`src/rtl/aes_sched_pkg.sv`:
```
// Shared types and constants for the AES round scheduler: slot record layout and round-count defaults.
package aes_sched_pkg;

    localparam int AES128_ROUNDS = 10;
    localparam int ROUND_W       = 4;
    localparam int MAX_TAG_W     = 16;

    // valid is the MSB so generic pipes can find it without knowing the layout
    typedef struct packed {
        logic                 valid;
        logic [ROUND_W-1:0]   round;
        logic [MAX_TAG_W-1:0] tag;
    } slot_t;

    localparam int SLOT_W = $bits(slot_t);

endpackage

```
`src/rtl/aes_slot_pipe.sv`:
```
// Fixed-depth delay line of slot records, cleared by a synchronous active-low reset.
// The MSB of each record is its valid bit; any_valid reports whether any stage holds a block.
module aes_slot_pipe
    import aes_sched_pkg::*;
#(
    parameter int DEPTH = 4,
    parameter int WIDTH = SLOT_W
) (
    input  logic             clk,
    input  logic             rst_n,
    input  logic [WIDTH-1:0] d,
    output logic [WIDTH-1:0] q,
    output logic             any_valid
);

    logic [WIDTH-1:0] stage [DEPTH];

    always_ff @(posedge clk) begin
        if (!rst_n) begin
            for (int i = 0; i < DEPTH; i++) stage[i] <= '0;
        end else begin
            stage[0] <= d;
            for (int i = 1; i < DEPTH; i++) stage[i] <= stage[i-1];
        end
    end

    always_comb begin
        any_valid = 1'b0;
        for (int i = 0; i < DEPTH; i++) any_valid = any_valid | stage[i][WIDTH-1];
    end

    assign q = stage[DEPTH-1];

endmodule

```
`src/rtl/aes_round_scheduler.sv`:
```
// Issue scheduler for an iterated AES datapath: a ring of round-loop slots plus a final-round pipe.
// Optional performance counters are enabled with the AES_SCHED_PERF_EN macro.
module aes_round_scheduler
    import aes_sched_pkg::*;
#(
    parameter int LOOP_DEPTH  = 4,
    parameter int FINAL_DEPTH = 3,
    parameter int NUM_ROUNDS  = AES128_ROUNDS,
    parameter int TAG_W       = 4
) (
    input  logic               clk,
    input  logic               rst_n,
    input  logic               key_ready,
    input  logic               in_valid,
    output logic               in_ready,
    input  logic [TAG_W-1:0]   in_tag,
    output logic               loop_en,
    output logic               loop_sel,
    output logic [ROUND_W-1:0] loop_round,
    output logic [TAG_W-1:0]   loop_tag,
    output logic               final_en,
    output logic [TAG_W-1:0]   final_tag,
    output logic               out_valid,
    output logic [TAG_W-1:0]   out_tag,
    output logic               busy
`ifdef AES_SCHED_PERF_EN
    ,
    output logic [15:0]        perf_admit_cnt,
    output logic [15:0]        perf_stall_cnt
`endif
);

    localparam logic [ROUND_W-1:0] LAST_LOOP_ROUND = ROUND_W'(NUM_ROUNDS - 1);

    slot_t            ring_in;
    slot_t            ring_exit;
    logic             ring_busy;
    logic [TAG_W:0]   fin_in;
    logic [TAG_W:0]   fin_out;
    logic             fin_busy;
    logic             recirc;
    logic             to_final;
    logic             admit;

    // Recirculation owns the entry slot, so it pre-empts admission in the same cycle.
    assign recirc   = rst_n & ring_exit.valid & (ring_exit.round < LAST_LOOP_ROUND);
    assign to_final = rst_n & ring_exit.valid & ~(ring_exit.round < LAST_LOOP_ROUND);
    assign in_ready = rst_n & key_ready & ~recirc;
    assign admit    = in_valid & in_ready;

    always_comb begin
        ring_in = '0;
        if (recirc) begin
            ring_in       = ring_exit;
            ring_in.round = ring_exit.round + ROUND_W'(1);
        end else if (admit) begin
            ring_in.valid = 1'b1;
            ring_in.round = ROUND_W'(1);
            ring_in.tag   = MAX_TAG_W'(in_tag);
        end
    end

    assign loop_en    = ring_in.valid;
    assign loop_sel   = recirc;
    assign loop_round = ring_in.round;
    assign loop_tag   = ring_in.tag[TAG_W-1:0];

    assign final_en  = to_final;
    assign final_tag = to_final ? ring_exit.tag[TAG_W-1:0] : '0;
    assign fin_in    = {final_en, final_tag};

    aes_slot_pipe #(
        .DEPTH (LOOP_DEPTH),
        .WIDTH (SLOT_W)
    ) u_ring (
        .clk       (clk),
        .rst_n     (rst_n),
        .d         (ring_in),
        .q         (ring_exit),
        .any_valid (ring_busy)
    );

    aes_slot_pipe #(
        .DEPTH (FINAL_DEPTH),
        .WIDTH (TAG_W + 1)
    ) u_final (
        .clk       (clk),
        .rst_n     (rst_n),
        .d         (fin_in),
        .q         (fin_out),
        .any_valid (fin_busy)
    );

    assign out_valid = rst_n & fin_out[TAG_W];
    assign out_tag   = fin_out[TAG_W-1:0];
    assign busy      = ring_busy | fin_busy;

`ifdef AES_SCHED_PERF_EN
    // Both counters stick at all-ones rather than wrapping.
    always_ff @(posedge clk) begin
        if (!rst_n) begin
            perf_admit_cnt <= '0;
            perf_stall_cnt <= '0;
        end else begin
            if (admit && (perf_admit_cnt != 16'hFFFF))
                perf_admit_cnt <= perf_admit_cnt + 16'd1;
            if (in_valid && !in_ready && (perf_stall_cnt != 16'hFFFF))
                perf_stall_cnt <= perf_stall_cnt + 16'd1;
        end
    end
`endif

endmodule

```
`config.mk`:
```
export PLATFORM = asap7
export DESIGN_NAME = aes_round_scheduler
export DESIGN_NICKNAME = d
export VERILOG_FILES = /design/src/rtl/aes_sched_pkg.sv /design/src/rtl/aes_slot_pipe.sv /design/src/rtl/aes_round_scheduler.sv
export SDC_FILE = /design/constraint.sdc
export NUM_CORES = 1
export LEC_CHECK = 0
export ABC_AREA = 1
export BUFFER_PORTS_ARGS = -buffer_cell BUFx2_ASAP7_75t_R
export CELL_PAD_IN_SITES_DETAIL_PLACEMENT = 1
export CELL_PAD_IN_SITES_GLOBAL_PLACEMENT = 2
export CORE_AREA = 1.2 1.2 12.2 12.4
export CORNER = BC
export CTS_BUF_LIST = BUFx16f_ASAP7_75t_R
export DETAILED_ROUTE_END_ITERATION = 6
export DIE_AREA = 0 0 13.4 13.6
export PLACE_DENSITY_LB_ADDON = 0.1
export SLEW_MARGIN = 25
export SYNTH_ARGS = -nofsm -noshare
export SYNTH_HDL_FRONTEND = slang
export SYNTH_HIERARCHICAL = 1
export SYNTH_MINIMUM_KEEP_SIZE = 0
export SYNTH_SLANG_ARGS = --single-unit
```
`constraint.sdc`:
```
# times in ps, capacitances in fF
create_clock -name clk -period 240 [get_ports clk]
set_input_delay 36 -clock clk [delete_from_list [all_inputs] [get_ports clk]]
set_output_delay 36 -clock clk [all_outputs]
set_load 2 [all_outputs]
```
; After elaboration in Yosys (flattened, before gate mapping)
; Memories as Yosys holds them, arrays and structs flattened.
; Index checks and enable logic that the tools add are counted.
; W data, S select, Z words.
[totals]
in_bits = 8
elab_cells = 38
latchBits = 0
mem_bits_rw = 99
register_bits = 0
out_inout_bits = 22
mem_bits_ro = 0
mem_count = 2
[op_classes]
n_reduce_logical = 0
n_mul = 0
magnitude_cmp = 1
n_mux = 12
div = 0
shift = 0
eq_ne = 0
n_bitwise = 22
addsub = 1
[memory_table]
columns = memory, depth, width, read_ports, rd_ports_with_merged_regs, write_ports, line
row1 = u_ring.stage, 4, 21, 4, 0, 4, aes_slot_pipe.sv:16  ; logic [WIDTH-1:0] stage [DEPTH];
row2 = u_final.stage, 3, 5, 3, 0, 3, aes_slot_pipe.sv:16
[ops]
columns = operator, count
row1 = $mux W21, 6
row2 = $mux W5, 3
row3 = $or A1 B1 Y1, 13
row4 = $and A1 B1 Y1, 7
row5 = $add A4 B1 Y4 const B, 1
row6 = $lt A4 B4 Y1 const B, 1
row7 = $mux W4, 1
row8 = $mux W1, 2
row9 = $not A1 Y1, 2

; Longest topological paths before layout
; Gate-level depths: netlist of run 1.
[logic_depth]
word_depth = 8
ltp_mapped = 7
ltp_nobuf = 7

; By module
; Netlist of run 1, hierarchy kept.
[by_module_without_submodules]
columns = module, cells_each, seq_area_each_um2, n_inst, area_each_um2
row1 = aes_slot_pipe at u_ring, 201, 24.494, 1, 38.418
row2 = aes_slot_pipe at u_final, 42, 4.374, 1, 6.546
row3 = aes_round_scheduler, 60, 0.000, 1, 6.065

; Worst setup path before layout of run 1
; Ideal clock, no wire load.
[synth_timing]
path_kind = register to output
startpoint = memory u_ring/stage[3][16] (netlist name)
endpoint = output loop_tag[0]
arrival_ps = 164.1
required_time_ps = 204.0
path_stages_with_launch = 7
path_slack_ps = 39.9
n_path_buf = 1
cell_sequence = DFFHQNx1 > INVx1 > NOR3x1 > OAI21x1 > NAND3x1 > OAI21x1 > BUFx2
[synth_rtl]
columns = item, line
row1 = start: declaration, aes_slot_pipe.sv:16
row2 = end: declaration, aes_round_scheduler.sv:20  ; output logic [TAG_W-1:0] loop_tag,

==> results of run 1 <==
-- flip-flops by register name (all words and copies together) (netlist names) --
| register | cells |
|---|---|
| u_final/stage | 15 |
| u_ring/stage | 36 |
-- layout by cell type (no fill, tap or decap), drive strengths merged --
| cell type | count |
|---|---|
| NAND2 | 6 |
| AND2 | 21 |
| DFFHQN | 51 |
| NOR2 | 41 |
| OR2 | 1 |
| AND3 | 5 |
| AO21 | 1 |
| BUF | 38 |
| NAND3 | 2 |
| OAI21 | 6 |
| INV | 24 |
| OA21 | 1 |
| XOR2 | 1 |
| NOR3 | 2 |
-- worst paths after layout --
kind                            cells after the start                 from             endpoint  slack (ps)
worst min-delay path                                4            in_tag[1]   u_ring/stage[0][1]          29
worst max-delay path                                8  u_ring/stage[3][16]        loop_round[1]           8
worst max register to register                      7  u_ring/stage[3][16]   u_ring/stage[0][0]          71
worst min register to register                      1  u_final/stage[0][3]  u_final/stage[0][8]          32
-- stage by stage --
stage	cells	util, %
after floorplan	182	-
after global placement	271	25.6
after detailed placement	271	25.6
after CTS	280	27.5
after global routing	280	27.5
final	280	27.5
-- final cells by class --
class | instances | area, um^2 | share of cell area (%)
multi-input combinational | 87 | 9.56 | 29.5
timing repair buffer | 32 | 2.43 | 7.51
inverter | 23 | 1.24 | 3.82
clock buffer | 6 | 1.92 | 5.93
sequential | 51 | 14.9 | 45.8
clock inverter | 1 | 0.0729 | 0.225
tap | 80 | 2.33 | 7.19
-- per-layer routing --
metal  track usage (%)  wire (um)  up-vias
M1                   -          -      553
M2                7.04        203      632
M3                4.88        155       43
M4                2.07         39        8
M5                1.23          7        2
M6                   0          0        2
M7                   0          2        -
-- worst max-delay path: stages, from the launching register on --
cell,delay (ps)
DFFHQNx1,34
INVx1,19
NOR3x1,22
OAI21x1,15
BUFx6f,17
BUFx3,16
NOR2x1,7
OA21x2,14
BUFx2,16
-- where the power goes --
group          total (uW)  internal, uW  switching [uW]  leakage (uW)
Clock                 352           229             122       0.00201
Sequential            326           325            1.26       0.00841
Combinational        26.0          8.38            17.6       0.00839
-- what timing repair did --
action                                  in CTS  in global routing
endpoints found under the setup margin       6                  0
endpoints found under the hold margin        0                  0
setup buffers                                2                  0
hold buffers                                 0                  0
==> impl_metrics.csv, run 1 <==
group,metric,value,unit
power,p_per_area,21700,mW/mm^2
power,irDropWorstVdd,0.00567,V
timing,fin_skew,2.19,ps
timing,setup_ws,7.90,ps
critical_path,path_max_fanout,5,
clocking,cts_buffers,5,
final_layout,n_antenna_cell,0,
timing,maxSlewViolCount,0,
timing,period_share,96.7,%
clocking,cts-resized-gates,0,
timing,hold_viol_final,0,
timing,finalCriticalPeriod,232,ps
timing,setup_viol,0,
timing,tns,0,ps
power,p_total,704,uW
yosys,syn_inst,182,
yosys,synth_nets,190,
final_layout,area_growth_syn_to_layout,13.6,%
routing,vias,1240,
routing,ant_nets,0,
job,cap_violations,0,
placement,place_hpwl,324,um
yosys,syn_avg_cell_area,0.157,um^2
floorplanning,start_util,24.2,%
clocking,cts.sinks,51,
routing,drt_iter0_markers,30,
critical_path,critPathRequiredTime,204,ps
floorplanning,rows,40,
floorplanning,die_area,182,um^2
final_layout,layout-drive-gt1-share,45.0,%
routing,firstDrtPassIters,4,
final_layout,design_area,32.4,um^2
critical_path,path_class,"flip-flop to primary output",
global_routing,grt_max_degree,28,
clocking,clock_path_buffers,2,
clocking,htree_num_levels,2,
timing,worst_pin_slew,69.2,ps
timing,rsz0062_at_grt,"no",
worst_hold_path,hp-class,"input pin to flip-flop",
clocking,cts-root-buf,"BUFx16f",
power,leakage,0.0188,uW
clocking,cts_tree,"built",
placement,post_dp_cell_area,30.2,um^2
global_routing,first_global_vias,1359,
global_routing,grt_pass1_wl,671,um
critical_path,arrival,196,ps
global_routing,grtUsageTotal,3.06,%
final_layout,fillers,581,
timing,hold-worst-slack,29.3,ps
placement,io_buffer_count,29,
clocking,cts.clk_slew.worst_paths,10,ps
critical_path,critPathLaunchType,"flip-flop",
floorplanning,dieHeight,13.6,um
critical_path,worstSetupEndpointType,"primary output",
yosys,yosysWarnings,35,
timing,slew_headroom,78.4,%
routing,via_per_inst,4.43,
final_layout,finalNetCount,208,
yosys,syn_area,28.5,um^2
placement,gp_congestion,0.495,
placement,dp_slack,25.3,ps
floorplanning,core,118,um^2
global_routing,grt-ovfl-total,0,
floorplanning,io_pins,30,
routing,drc,0,
clocking,clk_latency,33,ps
routing,post_drt_wl_per_cell,1.46,um
floorplanning,dieWidth,13.4,um
routing,wl,409,um
run_status,outcome,"finished, final reports clean",
timing,max_freq,4310,MHz
Note: power is estimated with default switching activity, not from simulation.
==> run 2: changes to the inputs <==
--- a/config.mk
+++ b/config.mk
@@ -6,15 +6,16 @@
 export NUM_CORES = 1
 export LEC_CHECK = 0
 export ABC_AREA = 1
-export BUFFER_PORTS_ARGS = -buffer_cell BUFx2_ASAP7_75t_R
 export CELL_PAD_IN_SITES_DETAIL_PLACEMENT = 1
 export CELL_PAD_IN_SITES_GLOBAL_PLACEMENT = 2
-export CORE_AREA = 1.2 1.2 12.2 12.4
+export CORE_AREA = 1.2 1.2 11.9 12.1
 export CORNER = BC
 export CTS_BUF_LIST = BUFx16f_ASAP7_75t_R
 export DETAILED_ROUTE_END_ITERATION = 6
-export DIE_AREA = 0 0 13.4 13.6
+export DIE_AREA = 0 0 13.1 13.3
+export DONT_BUFFER_PORTS = 1
 export PLACE_DENSITY_LB_ADDON = 0.1
+export REMOVE_ABC_BUFFERS = 1
 export SLEW_MARGIN = 25
 export SYNTH_ARGS = -nofsm -noshare
 export SYNTH_HDL_FRONTEND = slang
==> impl_metrics.csv, run 2 (synthesized netlist as in run 1, its figures left out) <==
group,metric,value,unit
run_status,outcome,"finished, final reports clean",
routing,firstDrtPassIters,2,
placement,place_hpwl,300,um
placement,gp_congestion,0.485,
critical_path,reg2reg_slack,59,ps
clocking,clock_path_buffers,2,
critical_path,arrival,188,ps
timing,fin_skew,2.93,ps
final_layout,top_register,"u_ring/stage",
floorplanning,die_area,174,um^2
worst_hold_path,hp-class,"input pin to flip-flop",
final_layout,layout-drive-gt1-share,36.0,%
critical_path,worstSetupEndpointType,"primary output",
routing,ant_nets,0,
timing,hold_viol_final,0,
clocking,cts_buffers,5,
critical_path,rr_worst_depth,6,
final_layout,n_antenna_cell,0,
routing,vias,1151,
floorplanning,rows,39,
timing,tns,0,ps
final_layout,area_growth_syn_to_layout,5.11,%
critical_path,crit_chain,"INVx1 -> NOR3x1 -> OAI21x1 -> NAND3x1 -> OAI21x1",
global_routing,grt_pass1_wl,619,um
global_routing,grtUsageTotal,2.97,%
clocking,cts_tree,"built",
floorplanning,dieWidth,13.1,um
global_routing,grt-ovfl-total,0,
routing,via_per_inst,4.60,
critical_path,critPathLaunchType,"flip-flop",
critical_path,startpoint,"u_ring/stage[3][16]",
final_layout,final_cell_mix,"DFFHQNx1, NOR2x2, AND2x2",
routing,post_drt_wl_per_cell,1.58,um
placement,placed_cells,239,
critical_path,slowest_stage,"DFFHQNx1",
power,leakage,0.0167,uW
global_routing,first_global_vias,1182,
timing,finalCriticalPeriod,224,ps
final_layout,top_regs,"u_ring/stage x36, u_final/stage x15",
clocking,clk_latency,33,ps
floorplanning,start_util,25.5,%
final_layout,layout_commonest_cell,"DFFHQNx1",
power,p_per_area,22000,mW/mm^2
clocking,cts.sinks,51,
timing,rsz0062_at_grt,"no",
final_layout,largest_reg_flops,36,
clocking,cts-root-buf,"BUFx16f",
critical_path,slowest_delay,34,ps
critical_path,critPathRequiredTime,204,ps
floorplanning,dieHeight,13.3,um
routing,wl,395,um
timing,period_share,93.5,%
final_layout,finalNetCount,179,
power,irDropWorstVdd,0.00467,V
global_routing,grt_max_degree,28,
critical_path,path_class,"flip-flop to primary output",
placement,io_buffer_count,0,
timing,worst_pin_slew,68.9,ps
critical_path,path_common_cell,"OAI21x1",
floorplanning,core,112,um^2
clocking,htree_num_levels,2,
critical_path,endpoint,"loop_tag[1]",
clocking,cts.clk_slew.worst_paths,12,ps
timing,slew_headroom,78.5,%
routing,drc,0,
routing,drt_iter0_markers,16,
final_layout,final_cells,250,
critical_path,r2r_start,"u_ring/stage[3][16]",
worst_hold_path,holdCritStartpoint,"rst_n",
job,cap_violations,0,
timing,max_freq,4460,MHz
floorplanning,io_pins,30,
critical_path,regToRegEndpoint,"u_ring/stage[0][1]",
timing,setup_viol,0,
timing,maxSlewViolCount,0,
critical_path,path_max_fanout,5,
-- run 2: worst min path at each step --
stage                           endpoint  slack [ps]  cells past startpoint
floorplan           u_final/stage[0][10]          33                      1
global placement    u_final/stage[0][13]          33                      1
detailed placement   u_final/stage[0][6]          33                      1
CTS                   u_ring/stage[0][1]           9                      1
global route          u_ring/stage[0][2]           9                      1
finish                u_ring/stage[0][2]           9                      1
-- run 2: worst max-delay path, delay by kind of cell (launching register included) --
| kind | cells | cell delay (ps) |
|---|---|---|
| AOI/OAI and AO/OA | 2 | 51 |
| and+or+nand+nor | 2 | 50 |
| DFF | 1 | 34 |
| buffers and inverters | 1 | 18 |
-- run 2: layout make-up --
type | instances | area, um^2
clock buffers | 5 | 1.60
clock inverters | 3 | 0.190
fillers | 534 | 82.0
inverters | 23 | 1.24
multi-input cells | 87 | 9.56
flip-flops and latches | 51 | 14.9
well taps | 78 | 2.27
repair buffers | 3 | 0.262
-- run 2: power by group --
group / internal (uW) / total (uW) / switching, uW
clock network: 195 / 317 / 123
logic: 4.46 / 18.2 / 13.8
registers: 324 / 325 / 1.25
total: 523 / 661 / 138
-- run 2: routing by layer --
| metal | up-vias | wire, um | global-route usage (%) |
|---|---|---|---|
| M7 | - | 0 | 0 |
| M6 | 0 | 0 | 0 |
| M5 | 0 | 17 | 1.30 |
| M4 | 21 | 35 | 1.81 |
| M3 | 39 | 183 | 5.63 |
| M2 | 595 | 159 | 5.93 |
| M1 | 496 | - | - |
-- run 2: what timing repair did --
| item | CTS | global route |
|---|---|---|
| endpoints found under the setup margin | 0 | 5 |
| hold buffers | 0 | 0 |
| setup buffers | 0 | 3 |
| gates resized for setup | 0 | 0 |
-- run 2: through the flow --
stage / power (uW) / instance area [um^2] / hold WS (ps) / setup WS [ps] / util, %
global placement: 353 / 27.9 / 32.7 / 41.4 / 25.0
detailed placement: 353 / 27.9 / 33.1 / 38.8 / 25.0
CTS: 668 / 29.7 / 8.96 / 2.04 / 26.6
finish: 661 / 30.0 / 9.46 / 15.6 / 26.8
floorplan: 351 / 25.7 / 32.5 / 52.6 / -
global route: 678 / 30.0 / 9.07 / 7.01 / 26.8
